## src/rtl/rs_issue_scheduler.sv

```systemverilog
// Tomasulo add/sub reservation station: allocates into free slots, wakes operands from the CDB, issues oldest-ready.
// Issue register loads one edge after a slot is ready and holds while !iss_ready; `RS_STALL_CNT_EN adds stall counters.
module rs_issue_scheduler #(
  parameter int NUM_ENTRIES = 4,
  parameter int DATA_W      = 16,
  parameter int TAG_W       = 3,
  parameter int FUNC_W      = 5
) (
  input  logic                           clk1,
  input  logic                           rst_n,
  input  logic                           flush,
  input  logic                           disp_valid,
  output logic                           disp_ready,
  input  logic [FUNC_W-1:0]              disp_func,
  input  logic [TAG_W-1:0]               disp_rob,
  input  logic [DATA_W-1:0]              disp_v1,
  input  logic [DATA_W-1:0]              disp_v2,
  input  logic [TAG_W-1:0]               disp_q1,
  input  logic [TAG_W-1:0]               disp_q2,
  input  logic                           disp_p1,
  input  logic                           disp_p2,
  input  logic                           cdb_valid,
  input  logic [TAG_W-1:0]               cdb_tag,
  input  logic [DATA_W-1:0]              cdb_data,
  output logic                           iss_valid,
  input  logic                           iss_ready,
  output logic [FUNC_W-1:0]              iss_func,
  output logic [TAG_W-1:0]               iss_rob,
  output logic [DATA_W-1:0]              iss_op1,
  output logic [DATA_W-1:0]              iss_op2,
  output logic [$clog2(NUM_ENTRIES):0]   occupancy
`ifdef RS_STALL_CNT_EN
  ,
  output logic [15:0]                    stall_disp_cnt,
  output logic [15:0]                    stall_iss_cnt
`endif
);
  localparam int IDX_W = $clog2(NUM_ENTRIES);
  localparam int OCC_W = $clog2(NUM_ENTRIES) + 1;

  logic [NUM_ENTRIES-1:0] valid, p1, p2, rdy, sel, valid_nxt;
  logic [FUNC_W-1:0]      func [NUM_ENTRIES];
  logic [TAG_W-1:0]       rob  [NUM_ENTRIES];
  logic [TAG_W-1:0]       q1   [NUM_ENTRIES];
  logic [TAG_W-1:0]       q2   [NUM_ENTRIES];
  logic [DATA_W-1:0]      v1   [NUM_ENTRIES];
  logic [DATA_W-1:0]      v2   [NUM_ENTRIES];
  // age[i][j] set means slot i was allocated before slot j
  logic [NUM_ENTRIES-1:0] age  [NUM_ENTRIES];
  logic [IDX_W-1:0]       free_idx, sel_idx;
  logic                   disp_fire, iss_fire, cap1, cap2;

  assign rdy       = valid & ~p1 & ~p2;
  assign disp_fire = disp_valid & disp_ready;
  assign iss_fire  = (~iss_valid | iss_ready) & (|rdy);
  assign cap1      = cdb_valid & disp_p1 & (disp_q1 == cdb_tag);
  assign cap2      = cdb_valid & disp_p2 & (disp_q2 == cdb_tag);

  always_comb begin
    free_idx = '0;
    for (int i = NUM_ENTRIES - 1; i >= 0; i--)
      if (!valid[i]) free_idx = IDX_W'(i);
  end

  // A ready slot wins only if it is older than every other ready slot.
  always_comb begin
    sel     = '0;
    sel_idx = '0;
    for (int i = 0; i < NUM_ENTRIES; i++) begin
      if (rdy[i] && (&(age[i] | ~rdy | (NUM_ENTRIES'(1) << i)))) begin
        sel[i]  = 1'b1;
        sel_idx = IDX_W'(i);
      end
    end
  end

  always_comb begin
    valid_nxt = valid;
    if (iss_fire)  valid_nxt = valid_nxt & ~sel;
    if (disp_fire) valid_nxt[free_idx] = 1'b1;
  end

  always_comb begin
    occupancy = '0;
    for (int i = 0; i < NUM_ENTRIES; i++)
      occupancy = occupancy + OCC_W'(valid[i]);
  end

  always_ff @(posedge clk1 or negedge rst_n) begin
    if (!rst_n) begin
      valid      <= '0;
      p1         <= '0;
      p2         <= '0;
      disp_ready <= 1'b0;
      iss_valid  <= 1'b0;
      iss_func   <= '0;
      iss_rob    <= '0;
      iss_op1    <= '0;
      iss_op2    <= '0;
      for (int i = 0; i < NUM_ENTRIES; i++) begin
        func[i] <= '0;
        rob[i]  <= '0;
        q1[i]   <= '0;
        q2[i]   <= '0;
        v1[i]   <= '0;
        v2[i]   <= '0;
        age[i]  <= '0;
      end
    end else if (flush) begin
      valid      <= '0;
      disp_ready <= 1'b1;
      iss_valid  <= 1'b0;
    end else begin
      valid      <= valid_nxt;
      disp_ready <= ~(&valid_nxt);
      for (int i = 0; i < NUM_ENTRIES; i++) begin
        if (valid[i] && cdb_valid) begin
          if (p1[i] && q1[i] == cdb_tag) begin
            v1[i] <= cdb_data;
            p1[i] <= 1'b0;
          end
          if (p2[i] && q2[i] == cdb_tag) begin
            v2[i] <= cdb_data;
            p2[i] <= 1'b0;
          end
        end
      end
      if (disp_fire) begin
        func[free_idx] <= disp_func;
        rob[free_idx]  <= disp_rob;
        q1[free_idx]   <= disp_q1;
        q2[free_idx]   <= disp_q2;
        v1[free_idx]   <= cap1 ? cdb_data : disp_v1;
        v2[free_idx]   <= cap2 ? cdb_data : disp_v2;
        p1[free_idx]   <= disp_p1 & ~cap1;
        p2[free_idx]   <= disp_p2 & ~cap2;
        age[free_idx]  <= '0;
        for (int j = 0; j < NUM_ENTRIES; j++)
          age[j][free_idx] <= valid[j];
      end
      if (iss_fire) begin
        iss_valid <= 1'b1;
        iss_func  <= func[sel_idx];
        iss_rob   <= rob[sel_idx];
        iss_op1   <= v1[sel_idx];
        iss_op2   <= v2[sel_idx];
      end else if (iss_ready) begin
        iss_valid <= 1'b0;
      end
    end
  end

`ifdef RS_STALL_CNT_EN
  always_ff @(posedge clk1 or negedge rst_n) begin
    if (!rst_n) begin
      stall_disp_cnt <= '0;
      stall_iss_cnt  <= '0;
    end else if (flush) begin
      stall_disp_cnt <= '0;
      stall_iss_cnt  <= '0;
    end else begin
      if (disp_valid && !disp_ready && stall_disp_cnt != 16'hFFFF)
        stall_disp_cnt <= stall_disp_cnt + 16'd1;
      if (iss_valid && !iss_ready && stall_iss_cnt != 16'hFFFF)
        stall_iss_cnt <= stall_iss_cnt + 16'd1;
    end
  end
`endif

endmodule

```

## config.mk

```make
export PLATFORM = ihp-sg13g2
export DESIGN_NAME = rs_issue_scheduler
export DESIGN_NICKNAME = d
export VERILOG_FILES = /design/src/rtl/rs_issue_scheduler.sv
export SDC_FILE = /design/constraint.sdc
export NUM_CORES = 1
export LEC_CHECK = 0
export ABC_AREA = 1
export BUFFER_PORTS_ARGS = -buffer_cell sg13g2_buf_2
export CAP_MARGIN = 20
export CORE_MARGIN = 20
export CORE_UTILIZATION = 45
export CTS_CLUSTER_SIZE = 8
export DETAILED_ROUTE_END_ITERATION = 12
export SLEW_MARGIN = 0
export SYNTH_ARGS = -nofsm -noshare
export SYNTH_HDL_FRONTEND = slang
export SYNTH_SLANG_ARGS = --single-unit
```

## constraint.sdc

```tcl
create_clock -name clk1 -period 1.9 [get_ports clk1]
set_clock_uncertainty 0.1 [all_clocks]
set_input_delay 0.38 -clock clk1 [delete_from_list [all_inputs] [get_ports clk1]]
set_output_delay 0.38 -clock clk1 [all_outputs]
set_load 0.05 [all_outputs]
```

## ihp-sg13g2_excerpts/config.mk

```make
# Excerpt of ihp-sg13g2/config.mk
# A value set with ?= is a default, which the design's own settings replace.
export DONT_USE_CELLS += \
sg13g2_lgcp_1 \
sg13g2_sighold \
sg13g2_slgcp_1 \
sg13g2_dfrbp_2
export MIN_ROUTING_LAYER    ?= Metal2
export MAX_ROUTING_LAYER    ?= Metal5
```

## ihp-sg13g2_excerpts/tech.lef

```lef
# Excerpt of ihp-sg13g2/lef/sg13g2_tech.lef
LAYER Metal2
  TYPE ROUTING ;
  DIRECTION VERTICAL ;
  PITCH 0.48 ;
  WIDTH 0.20 ;
END Metal2
LAYER Metal3
  TYPE ROUTING ;
  DIRECTION HORIZONTAL ;
  PITCH 0.42 ;
  WIDTH 0.20 ;
END Metal3
LAYER Metal4
  TYPE ROUTING ;
  DIRECTION VERTICAL ;
  PITCH 0.48 ;
  WIDTH 0.20 ;
END Metal4
LAYER Metal5
  TYPE ROUTING ;
  DIRECTION HORIZONTAL ;
  PITCH 0.42 ;
  WIDTH 0.20 ;
END Metal5
# Excerpt of ihp-sg13g2/lef/sg13g2_stdcell.lef
SITE CoreSite
  CLASS CORE ;
  SIZE 0.48 BY 3.78 ;
END CoreSite
```

## ihp-sg13g2_excerpts/setRC.tcl

```tcl
# Excerpt of ihp-sg13g2/setRC.tcl
# kohm/um and pF/um, for estimates until the routed wires are extracted.
set_layer_rc -layer Metal2 -resistance 2.53519E-03 -capacitance 1.69121E-04
set_layer_rc -layer Metal3 -resistance 1.54329E-03 -capacitance 1.82832E-04
set_layer_rc -layer Metal4 -resistance 6.31424E-04 -capacitance 1.66454E-04
set_layer_rc -layer Metal5 -resistance 6.84051E-04 -capacitance 8.57431E-05
set_wire_rc -signal -resistance 2.07259E-03 -capacitance 1.73072E-04
set_wire_rc -clock -resistance 2.48603E-03 -capacitance 1.44812E-04
```

## ihp-sg13g2_excerpts/cells.lib

```liberty
/* An excerpt, not the whole library; the values are those that the flow read. Cells: for some kinds
   of gate, the type with the most instances after synthesis of the first run. It also covers part
   of the worst setup path after synthesis of the first run. Delay tables are given for some arcs of
   that path, cut to the rows and columns near its slews and loads. Of an arc's conditions, only
   those that set its delay on the path are kept. The other tables are samples, cut to their first
   index points. Other cells, attributes and tables are omitted. */
/* ihp-sg13g2/lib/sg13g2_stdcell_typ_1p20V_25C.lib */
library (sg13g2_stdcell_typ_1p20V_25C) {
  delay_model : table_lookup;
  capacitive_load_unit (1,pf);
  leakage_power_unit : "1pW";
  time_unit : "1ns";
  voltage_unit : "1V";
  input_threshold_pct_fall : 50;
  input_threshold_pct_rise : 50;
  nom_temperature : 25;
  nom_voltage : 1.2;
  output_threshold_pct_fall : 50;
  output_threshold_pct_rise : 50;
  slew_lower_threshold_pct_fall : 20;
  slew_lower_threshold_pct_rise : 20;
  slew_upper_threshold_pct_fall : 80;
  slew_upper_threshold_pct_rise : 80;
  operating_conditions (sg13g2_stdcell_typ_1p20V_25C) {
    process : 1;
    temperature : 25;
    voltage : 1.2;
  }
  lu_table_template (TIMING_DELAY_7x7ds1) {
    variable_1 : input_net_transition;
    variable_2 : total_output_net_capacitance;
  }
  power_lut_template (passive_POWER_7x1ds1) {
    variable_1 : input_transition_time;
  }
  cell (sg13g2_a21oi_1) {
    area : 9.072;
    pin (Y) {
      direction : "output";
      function : "!((A1*A2)+B1)";
      timing () {
        related_pin : "B1";
        timing_sense : negative_unate;
        timing_type : combinational;
        when : "(A1 * !A2)";
        cell_fall (TIMING_DELAY_7x7ds1) {
          index_1 ("0.3294, 0.6408, 1.263, 2.5074");
          index_2 ("0.039, 0.0648");
          values ( \
            "0.263456, 0.340963", \
            "0.35997, 0.462048", \
            "0.498386, 0.638619", \
            "0.682962, 0.887897" \
          );
        }
      }
    }
    pin (A1) {
      direction : "input";
      capacitance : 0.00301392;
      rise_capacitance : 0.00298592;
      fall_capacitance : 0.00304192;
    }
    pin (A2) {
      direction : "input";
      capacitance : 0.00304949;
      rise_capacitance : 0.00309582;
      fall_capacitance : 0.00300316;
    }
    pin (B1) {
      direction : "input";
      capacitance : 0.00287829;
      rise_capacitance : 0.0029488;
      fall_capacitance : 0.00280779;
    }
  }
  cell (sg13g2_dfrbpq_1) {
    area : 48.9888;
    cell_leakage_power : 510.516;
    pin (Q) {
      direction : "output";
      function : "IQ";
      timing () {
        related_pin : "CLK";
        timing_sense : non_unate;
        timing_type : rising_edge;
        cell_rise (TIMING_DELAY_7x7ds1) {
          index_1 ("0.0186, 0.0966");
          index_2 ("0.001, 0.0234");
          values ( \
            "0.156312, 0.221556", \
            "0.193883, 0.259702" \
          );
        }
      }
    }
    pin (CLK) {
      direction : "input";
      capacitance : 0.00276968;
      rise_capacitance : 0.00296935;
      fall_capacitance : 0.00253673;
      internal_power () {
        rise_power (passive_POWER_7x1ds1) {
          index_1 ("0.0186, 0.0966, 0.174");
          values ( \
            "0.0110468, 0.0106605, 0.0106869" \
          );
        }
      }
    }
    pin (D) {
      direction : "input";
      capacitance : 0.00141962;
      rise_capacitance : 0.00140953;
      fall_capacitance : 0.00142972;
    }
    pin (RESET_B) {
      direction : "input";
      capacitance : 0.00508666;
      rise_capacitance : 0.00509659;
      fall_capacitance : 0.00507838;
    }
    ff (IQ,IQN) {
      clear : "RESET_B'";
      clocked_on : "CLK";
      next_state : "D";
    }
  }
  cell (sg13g2_nand2_1) {
    area : 7.2576;
    cell_leakage_power : 81.2456;
    pin (Y) {
      direction : "output";
      function : "!(A*B)";
    }
    pin (A) {
      direction : "input";
      capacitance : 0.00288593;
      rise_capacitance : 0.00292764;
      fall_capacitance : 0.00284422;
    }
    pin (B) {
      direction : "input";
      capacitance : 0.00297812;
      rise_capacitance : 0.00309603;
      fall_capacitance : 0.0028602;
    }
  }
  cell (sg13g2_nand2_2) {
    area : 10.8864;
    pin (Y) {
      direction : "output";
      function : "!(A*B)";
      timing () {
        related_pin : "B";
        timing_sense : negative_unate;
        timing_type : combinational;
        cell_fall (TIMING_DELAY_7x7ds1) {
          index_1 ("0.0186, 0.0966");
          index_2 ("0.001, 0.0468");
          values ( \
            "0.0335398, 0.133185", \
            "0.0573555, 0.170153" \
          );
        }
      }
    }
    pin (A) {
      direction : "input";
      capacitance : 0.00559162;
      rise_capacitance : 0.00568422;
      fall_capacitance : 0.00549903;
    }
    pin (B) {
      direction : "input";
      capacitance : 0.00571313;
      rise_capacitance : 0.00595231;
      fall_capacitance : 0.00547395;
    }
  }
  cell (sg13g2_nor2_1) {
    area : 7.2576;
    cell_leakage_power : 82.9235;
    pin (Y) {
      direction : "output";
      function : "!(A+B)";
    }
    pin (A) {
      direction : "input";
      capacitance : 0.00304068;
      rise_capacitance : 0.00301218;
      fall_capacitance : 0.00306918;
    }
    pin (B) {
      direction : "input";
      capacitance : 0.00291906;
      rise_capacitance : 0.00299277;
      fall_capacitance : 0.00284534;
    }
  }
  cell (sg13g2_nor3_1) {
    area : 9.072;
    pin (Y) {
      direction : "output";
      function : "!(A+B+C)";
      timing () {
        related_pin : "C";
        timing_sense : negative_unate;
        timing_type : combinational;
        cell_rise (TIMING_DELAY_7x7ds1) {
          index_1 ("0.0186, 0.0966");
          index_2 ("0.0234, 0.039, 0.0648, 0.108");
          values ( \
            "0.255903, 0.392517, 0.618077, 0.995398", \
            "0.28532, 0.42247, 0.648649, 1.02742" \
          );
        }
      }
    }
    pin (A) {
      direction : "input";
      capacitance : 0.00301098;
      rise_capacitance : 0.00297013;
      fall_capacitance : 0.00305182;
    }
    pin (B) {
      direction : "input";
      capacitance : 0.00302226;
      rise_capacitance : 0.00301265;
      fall_capacitance : 0.00303188;
    }
    pin (C) {
      direction : "input";
      capacitance : 0.00289876;
      rise_capacitance : 0.00297618;
      fall_capacitance : 0.00282134;
    }
  }
}
```

== Cells and area after synthesis of the first run, for the excerpt's cell types ==
Instances and area
  nor2_1: count 289, area 2097.4 um^2
  nand2_1: count 261, area 1894.2 um^2
  dfrbpq_1: count 250, area 12247.2 um^2
  a21oi_1: count 213, area 1932.3 um^2
  nand2_2: count 116, area 1262.8 um^2
  nor3_1: count 5, area 45.4 um^2
  types not in the excerpt (27): count 690, area 7116.6 um^2
  total: count 1824, area 26596.0 um^2

== Cell delays on the worst setup path before layout of the first run ==
Ideal clock, no wire load.
Launch
  path kind: register to output
  clock arrival at the launching flip-flop: 0.0000 ns
Arc by arc
  dfrbpq_1: pins CLK->Q, transitions rise->rise, input transition 0.0000 ns, load 0.0087 pF, arc delay 0.1698 ns, arrival at the output 0.1698 ns
  buf_8: pins A->X, transitions rise->rise, input transition 0.0467 ns, load 0.0400 pF, arc delay 0.0848 ns, arrival at the output 0.2546 ns
  nand2_2: pins B->Y, transitions rise->fall, input transition 0.0344 ns, load 0.0252 pF, arc delay 0.0924 ns, arrival at the output 0.3470 ns
  nor3_1: pins C->Y, transitions fall->rise, input transition 0.0861 ns, load 0.0530 pF, arc delay 0.5407 ns, arrival at the output 0.8877 ns
  a21oi_1: pins B1->Y, transitions rise->fall, input transition 0.6795 ns, load 0.0500 pF, arc delay 0.4131 ns, arrival at the output 1.3008 ns
End of the path
  arrival: 1.3008 ns
  data required time: 1.4200 ns
  slack: 0.1192 ns

==> flow_summary.json, run 1 <==
{
  "status": "complete, no violations",
  "placed_area_mm2": 0.02809,
  "clk_latency_ps": 300,
  "worst_setup_path_start_kind": "flip-flop",
  "worstHoldStart": "flush",
  "metal3_length_mm": 29.04,
  "start_util_pct": 45.98,
  "wl_per_cell_um": 30.08,
  "io_buffers": 117,
  "drt_iter0_drc": 777,
  "synth_nets": 1897,
  "cts_root_buf": "buf_8",
  "fp-row-count": 63,
  "num_tap_cells": 0,
  "area_growth_pct": 12.16,
  "finalInstanceArea_mm2": 0.02983,
  "timing.rr.end": "v2[52]",
  "drive_above_1_share_pct": 21.27,
  "final_nets": 2180,
  "nFillCells": 3371,
  "hp-class": "in -> reg",
  "coreArea_mm2": 0.05784,
  "numCtsBuffers": 41,
  "grt_max_degree": 9,
  "whs_endpoint": "iss_valid",
  "drc_errors": 0,
  "p_per_area_mw_per_mm2": 591.9,
  "path_clk_slew_ps": 20,
  "final_cell_mix": "nor2_1 (289), nand2_1 (261), dfrbpq_1 (250)",
  "die_width_um": 283.1,
  "antennaDiodeCount": 0,
  "cts.sinks": 250,
  "crit_type": "reg -> out",
  "ant_nets": 0,
  "path_max_fanout": 4,
  "seq_area_frac_synth_pct": 46.05,
  "worst_pin_slew_ps": 307.6,
  "clk_path_buf_depth": 3,
  "drv_fanout": 0,
  "dpl.hpwl_mm": 50.75,
  "cts_tree": "built",
  "drv_slew": 0,
  "vdd_drop_max_mv": 13.44,
  "vias": 12950,
  "hold_violations": 0,
  "dieArea_mm2": 0.08015,
  "cts_max_level": 3,
  "synth_warnings": 1,
  "routed.top_layer": "Metal5",
  "grt_pass1_vias": 13087,
  "setup_viol": 0,
  "wl_metal2_mm": 32.05,
  "place.gp.congestion": 0.5312,
  "synth.ff_latch_count": 250,
  "die_h_um": 283.1,
  "max_freq_ghz": 0.5540,
  "max-cap-violations": 0,
  "drt-pass1-iter-count": 5,
  "synthesis.instances": 1824,
  "slew_headroom_pct": 87.73,
  "critPathArrivalTime_ps": 1330,
  "min_path_cells": 2,
  "grt_usage_pct": 10.25,
  "synth_cell_types": 33,
  "reg2reg_depth": 11,
  "r2r_start": "valid[2]",
  "wl_mm": 63.34,
  "post-route-period-util_pct": 95.00,
  "viasPerCell": 6.149,
  "p_leak_nw": 1922,
  "finalCriticalPeriod_ps": 1805,
  "netlist_area_mm2": 0.02660,
  "routed-wl-metal4_mm": 2.245,
  "ios": 118,
  "rrSetupSlack_ps": 130,
  "overflow": 0,
  "end_kind": "output pin",
  "final_common_cell": "nor2_1",
  "worstPathRequired_ps": 1420,
  "grt_pass1_wl_mm": 94.79,
  "finalSetupTns_ps": 0,
  "avgSynthCellArea_um2": 14.58,
  "rsz0062_at_grt": "false",
  "antenna_found_initial": 0,
  "critPathLaunch": "valid[0]"
}
timing repair:
| action | 4_1_cts | 5_1_grt |
|---|---|---|
| gates resized for setup | 0 | 2 |
| hold endpoints to repair | 0 | 0 |
| setup buffers | 0 | 2 |
| endpoints found under the setup margin | 0 | 10 |
| hold buffers | 0 | 0 |
power by group:
group          switching, W  total [W]  internal, W
Sequential         0.000589    0.00972      0.00913
Clock               0.00158    0.00445      0.00287
Combinational       0.00215    0.00348      0.00134
sequential cells by signal, indices dropped and copies added, names as in the netlist:
name / flops
q1: 12
rob: 12
valid: 4
iss_rob: 3
p2: 4
iss_op1: 16
disp_ready: 1
v2: 64
p1: 4
v1: 64
iss_func: 5
q2: 12
age: 12
iss_valid: 1
iss_op2: 16
func: 20
synthesized netlist by cell type:
master      n  share of area, %
a21oi_1   213               7.3
a21oi_2    17              0.93
a22oi_1    34               1.4
and2_1      2             0.068
and3_1      1             0.048
buf_1      29              0.79
buf_16     10               1.7
buf_2      42               1.4
buf_4      23               1.3
buf_8      22               2.0
dfrbpq_1  250                46
inv_1     111               2.3
inv_2       7              0.19
inv_4       5              0.20
inv_8       4              0.27
nand2_1   261               7.1
nand2_2   116               4.7
nand2b_1   89               3.0
nand2b_2    1             0.055
nand3_1    51               1.7
nand3b_1    1             0.048
nand4_1     4              0.16
nor2_1    289               7.9
nor2_2     51               2.1
nor2b_1    78               2.7
nor2b_2     2             0.096
nor3_1      5              0.17
nor3_2      3              0.18
nor4_1      4              0.16
nor4_2      1             0.082
o21ai_1    69               2.4
xnor2_1    12              0.65
xor2_1     17              0.93
worst max path at each step:
| stage | slack (ps) | endpoint | cells after the start |
|---|---|---|---|
| global placement | 60 | v1[40] | 10 |
| detailed placement | 30 | v2[35] | 10 |
| global route | 10 | v1[43] | 10 |
| finish | 90 | occupancy[1] | 6 |
| CTS | 70 | occupancy[1] | 6 |
| floorplan | 120 | occupancy[1] | 4 |
layout make-up:
class / instances / area (um^2) / share of cell area [%]
flip-flops and latches: 250 / 12250 / 41.05
inverters: 127 / 782.0 / 2.621
clock buffers: 42 / 1709 / 5.729
repair buffers: 366 / 3424 / 11.48
multi-input cells: 1321 / 11670 / 39.12
layer usage:
layer	track usage, %	vias to the layer above
Metal5	0	-
Metal4	0.05359	2
Metal3	16.94	358
Metal2	24.79	6034
Metal1	-	6556
critical path, cell delays in order (launching register included):
cell	delay (ps)
dfrbpq_1	240
buf_2	140
xnor2_1	130
xnor2_1	160
a21oi_1	110
a21oi_1	80
buf_2	160
metrics by stage:
step / util, % / hold slack (ps) / worst slack (ps) / power [W] / cells
6_report: 51.58 / 156.0 / 94.91 / 0.01766 / 2106
5_1_grt: 51.58 / 123.7 / 10.94 / 0.01831 / 2106
4_1_cts: 51.52 / 129.5 / 65.65 / 0.01767 / 2104
3_5_place_dp: 48.56 / 183.0 / 33.91 / 0.01324 / 2062
3_3_place_gp: 48.56 / 177.5 / 60.00 / 0.01316 / 2062
2_1_floorplan: - / 161.6 / 119.2 / 0.01213 / 1824
cell families (layout without fill, tap and decap cells):
kind of cell	count (synthesis)	after routing	share of synthesized area, %
AO/OA/AOI/OAI	333	333	11.93
flip-flops	250	250	46.05
buffers and inverters	253	535	10.08
AND/OR/NAND/NOR	959	959	30.36
XOR/XNOR	29	29	1.583
Power figures use the tool's default switching activity.
==> run 2, diff against run 1 <==
--- a/config.mk
+++ b/config.mk
@@ -12,6 +12,8 @@
 export CORE_UTILIZATION = 45
 export CTS_CLUSTER_SIZE = 8
 export DETAILED_ROUTE_END_ITERATION = 12
+export HOLD_SLACK_MARGIN = 0.02
+export PLACE_DENSITY_LB_ADDON = 0.08
 export SLEW_MARGIN = 0
 export SYNTH_ARGS = -nofsm -noshare
 export SYNTH_HDL_FRONTEND = slang
==> run 2 against run 1 <==
Power is 0.11% lower. Clock power is essentially flat. Sequential cell count unchanged. Utilization increased by 0.15 points. Routed wire length increased by 2.5%. Clock-buffer cell count stayed put.
==> flow_summary.json, run 2 (synthesis gave the netlist of run 1 again) <==
{
  "worstPathRequired_ps": 1420,
  "max_freq_ghz": 0.5641,
  "dpl.hpwl_mm": 52.50,
  "r2r_start": "valid[1]",
  "cts_root_buf": "buf_8",
  "overflow": 0,
  "cts_max_level": 3,
  "crit_buf_inv": 2,
  "postCtsHoldBufs": 0,
  "place.gp.congestion": 0.5158,
  "path_clk_slew_ps": 20,
  "coreArea_mm2": 0.05784,
  "setup_viol": 0,
  "path_cells": "buf_1 > xnor2_1 > a21oi_1 > a21oi_1 > buf_2",
  "finalCriticalPeriod_ps": 1773,
  "top_regs": "v1 (64), v2 (64), func (20)",
  "fp-row-count": 63,
  "slew_headroom_pct": 84.73,
  "clk_path_buf_depth": 3,
  "die_width_um": 283.1,
  "die_h_um": 283.1,
  "vias": 12687,
  "path_max_fanout": 6,
  "timing.rr.end": "v2[33]",
  "cpMostUsedCell": "a21oi_1",
  "final_nets": 2198,
  "worst_setup_path_start_kind": "flip-flop",
  "rrSetupSlack_ps": 140,
  "critPathLaunch": "valid[3]",
  "status": "complete, no violations",
  "antennaDiodeCount": 0,
  "post-route-period-util_pct": 93.30,
  "crit_end": "occupancy[1]",
  "cts_tree": "built",
  "dieArea_mm2": 0.08015,
  "pre_cts_slack_ps": 3.238,
  "drt-pass1-iter-count": 5,
  "grt_usage_pct": 10.54,
  "path_delay_family": "buffers and inverters",
  "postLayoutCoreUtil_pct": 51.73,
  "antenna_found_initial": 0,
  "grt_pass1_vias": 13336,
  "clk_latency_ps": 300,
  "reg2reg_depth": 10,
  "drive_above_1_share_pct": 21.47,
  "grt_max_degree": 9,
  "vdd_drop_max_mv": 37.00,
  "drt_iter0_drc": 570,
  "worst-path-stages": 5,
  "final_common_cell": "nor2_1",
  "start_util_pct": 45.98,
  "drc_errors": 0,
  "finalSetupTns_ps": 0,
  "numCtsBuffers": 41,
  "num_tap_cells": 0,
  "hold_slack_ps": 168.0,
  "worst_pin_slew_ps": 382.8,
  "cts.sinks": 250,
  "drv_slew": 0,
  "area_growth_pct": 12.49,
  "final_cell_mix": "nor2_1 (289), nand2_1 (260), dfrbpq_1 (250)",
  "p_per_area_mw_per_mm2": 589.6,
  "p_leak_nw": 1896,
  "max-cap-violations": 0,
  "drv_fanout": 0,
  "timing.final.ws_setup_ps": 127.4,
  "ant_nets": 0,
  "grt_pass1_wl_mm": 97.33,
  "critical-path-max-stage-delay_ps": 270,
  "ios": 118,
  "crit_type": "reg -> out",
  "critPathSlowestCell": "dfrbpq_1",
  "end_kind": "output pin",
  "hold_violations": 0,
  "wl_per_cell_um": 30.58,
  "io_buffers": 117,
  "hp-class": "in -> reg",
  "critPathArrivalTime_ps": 1290,
  "wl_mm": 64.95,
  "rsz0062_at_grt": "false",
  "viasPerCell": 5.973
}
[run 2: cell types whose count changed in the layout (fill, tap and decap cells not counted), sizes merged]
cell  previous run  this run
buf            408       426
[run 2: worst reg2reg max path: cells and delay by family (launching register included)]
kind / cells / stage delay (ps)
compound gates: 1 / 90
buf+inv: 3 / 460
flops: 1 / 240
simple gates: 6 / 740
[run 2: area by class of cell]
type	instances	area [um^2]
clock buffers	42	1709
fillers	3447	27920
inverters	127	782.0
multi-input cells	1321	11680
flip-flops and latches	250	12250
repair buffers	384	3496
[run 2: timing repair]
item | in CTS | in global routing
endpoints found under the setup margin | 0 | 28
setup buffers | 0 | 0
resized for setup | 0 | 5
[run 2: worst min path at each step]
stage	start	to	slack, ps	cells past startpoint
floorplan	age[10]	age[10]	160	2
global placement	age[10]	age[10]	180	2
detailed placement	v1[48]	v1[48]	180	2
CTS	disp_rob[2]	rob[11]	150	3
global route	flush	iss_valid	150	2
finish	disp_rob[2]	rob[11]	170	3
[run 2: report_power, final]
part	total [W]	switching (W)	internal [W]
registers	0.00970	0.000573	0.00913
clock network	0.00446	0.00159	0.00287
logic	0.00348	0.00215	0.00132
total	0.0176	0.00432	0.0133
[run 2: per-stage QoR]
step	area (um^2)	power (W)	std cells
after CTS	29890	0.01772	2124
after global placement	28180	0.01321	2082
after global routing	29920	0.01833	2124
final	29920	0.01764	2124
after floorplan	26600	0.01213	1824
after detailed placement	28180	0.01325	2082
[run 2: per-layer routing]
layer   wire length, um  global-route usage (%)  up-vias
Metal1                -                       -     6590
Metal2            33230                   25.28     5878
Metal3            30170                   17.57      217
Metal4             1542                 0.08574        2
Metal5                3                       0        -
==> run 3, diff against run 2 <==
--- a/config.mk
+++ b/config.mk
@@ -7,7 +7,7 @@
 export LEC_CHECK = 0
 export ABC_AREA = 1
 export BUFFER_PORTS_ARGS = -buffer_cell sg13g2_buf_2
-export CAP_MARGIN = 20
+export CORE_ASPECT_RATIO = 1.5
 export CORE_MARGIN = 20
 export CORE_UTILIZATION = 45
 export CTS_CLUSTER_SIZE = 8
==> run 3 against run 2 <==
Critical path depth grew 4. Non-clock buffer count shrank 3. Worst setup slack gained 5.3 ps. Largest power group unchanged. Routed wire length grew 6.3%. First-iteration DRC count grew 55%. Sequential share of layout area shrank 0.48 points. Clock-buffer cell count is the same. Highest routed layer is now Metal4.
==> flow_summary.json, run 3 (synthesis gave the netlist of run 1 again) <==
{
  "ant_nets": 0,
  "rsz0062_at_grt": "true",
  "max-cap-violations": 0,
  "setup_viol": 0,
  "p_leak_nw": 1920,
  "pre_cts_slack_ps": 29.65,
  "wl_mm": 69.04,
  "path_cells": "buf_1 > nand2_1 > inv_1 > nand4_1 > nor2_1 > buf_1 > buf_1 > a21oi_1 > a22oi_1",
  "hold_violations": 0,
  "cpMostUsedCell": "buf_1",
  "worstHoldStart": "age[10]",
  "drv_slew": 0,
  "numCtsBuffers": 41,
  "timing.final.ws_setup_ps": 132.6,
  "p_per_area_mw_per_mm2": 599.1,
  "busiest_layer": "Metal2",
  "grt_pass1_wl_mm": 100.7,
  "cts_max_level": 3,
  "critPathArrivalTime_ps": 1790,
  "rrSetupSlack_ps": 130,
  "end_kind": "flip-flop",
  "timing.rr.end": "v2[1]",
  "worstPathRequired_ps": 1930,
  "cts_tree": "built",
  "cts_root_buf": "buf_16",
  "fp-row-count": 78,
  "dpl.hpwl_mm": 55.70,
  "io_buffers": 117,
  "path_max_fanout": 6,
  "clk_path_buf_depth": 3,
  "final_common_cell": "nor2_1",
  "critPathSlowestCell": "dfrbpq_1",
  "antenna_found_initial": 0,
  "cts.sinks": 250,
  "coreArea_mm2": 0.05845,
  "r2r_start": "valid[3]",
  "grt_max_degree": 9,
  "status": "complete, no violations",
  "vdd_drop_max_mv": 11.67,
  "use_metal2_pct": 32.02,
  "postCtsSetupBuffers": 0,
  "drive_above_1_share_pct": 21.97,
  "drt-pass1-iter-count": 5,
  "drc_errors": 0,
  "final_cell_mix": "nor2_1 (289), nand2_1 (260), dfrbpq_1 (250)",
  "p_total_w": 0.01814,
  "max_freq_ghz": 0.5658,
  "overflow": 0,
  "finalCriticalPeriod_ps": 1767,
  "final_nets": 2195,
  "post-route-period-util_pct": 93.02,
  "min_path_cells": 2,
  "reg2reg_depth": 9,
  "die_h_um": 337.8,
  "grt_pass1_vias": 13181,
  "worst_pin_slew_ps": 298.7,
  "metal4_usage_pct": 0.5408,
  "drt_iter0_drc": 881,
  "critical-path-max-stage-delay_ps": 240,
  "vias": 13252,
  "clk_latency_ps": 260,
  "viasPerCell": 6.248,
  "slew_headroom_pct": 88.09,
  "whs_endpoint": "age[10]",
  "finalSetupTns_ps": 0,
  "num_tap_cells": 0,
  "dieArea_mm2": 0.08055,
  "ios": 118,
  "use_metal3_pct": 14.52,
  "area_growth_pct": 13.82,
  "hp-class": "reg -> reg",
  "crit_type": "reg -> reg",
  "die_width_um": 238.5,
  "drv_fanout": 0,
  "grt_usage_pct": 11.23,
  "wl_per_cell_um": 32.55,
  "start_util_pct": 45.51,
  "worst_setup_path_start_kind": "flip-flop",
  "place.gp.congestion": 0.5218,
  "top_regs": "v1 (64), v2 (64), func (20)",
  "path_clk_slew_ps": 20,
  "antennaDiodeCount": 0
}
run 3: where the power goes:
group | internal (W) | switching (W) | total [W]
registers | 0.00913 | 0.000596 | 0.00973
logic | 0.00137 | 0.00216 | 0.00353
clock network | 0.00322 | 0.00166 | 0.00488
total | 0.0137 | 0.00441 | 0.0181
run 3: final cells by class:
cell class / count / area [um^2]
inverter: 127 / 782.0
multi-input combinational: 1321 / 11670
timing repair buffer: 381 / 3665
sequential: 250 / 12250
clock buffer: 42 / 1905
fill: 3499 / 28180
run 3: per-layer routing:
metal | vias up | wire length (um)
Metal3 | 496 | 25550
Metal4 | 0 | 4520
Metal2 | 6171 | 38970
Metal5 | - | 0
Metal1 | 6585 | -
run 3: what timing repair did:
item / CTS / global route
hold buffers: 0 / 0
gates resized for setup: 0 / 2
setup endpoints to repair: 0 / 30
run 3: worst max path at each step:
stage,start,to,slack [ps],depth (start not counted)
finish,valid[3],v2[1],130,9
global route,valid[1],iss_op2[11],-7,10
CTS,valid[2],v1[20],20,10
detailed placement,valid[2],v1[20],30,10
global placement,valid[2],v1[20],40,10
floorplan,valid[0],occupancy[1],120,4
run 3: stage by stage:
| step | util [%] | std cells | area, um^2 | hold WS (ps) |
|---|---|---|---|---|
| 2_1_floorplan | - | 1824 | 26600 | 161.6 |
| 3_3_place_gp | 48.53 | 2079 | 28360 | 182.0 |
| 3_5_place_dp | 48.53 | 2079 | 28360 | 183.1 |
| 4_1_cts | 51.78 | 2121 | 30270 | 164.9 |
| 5_1_grt | 51.79 | 2121 | 30270 | 169.7 |
| 6_report | 51.79 | 2121 | 30270 | 184.6 |
run 3: critical path: cells and delay by family, from the launching register on:
family	cells	cell delay, ps
buf+inv	4	690
simple gates	3	340
compound gates	2	260
flops	1	240
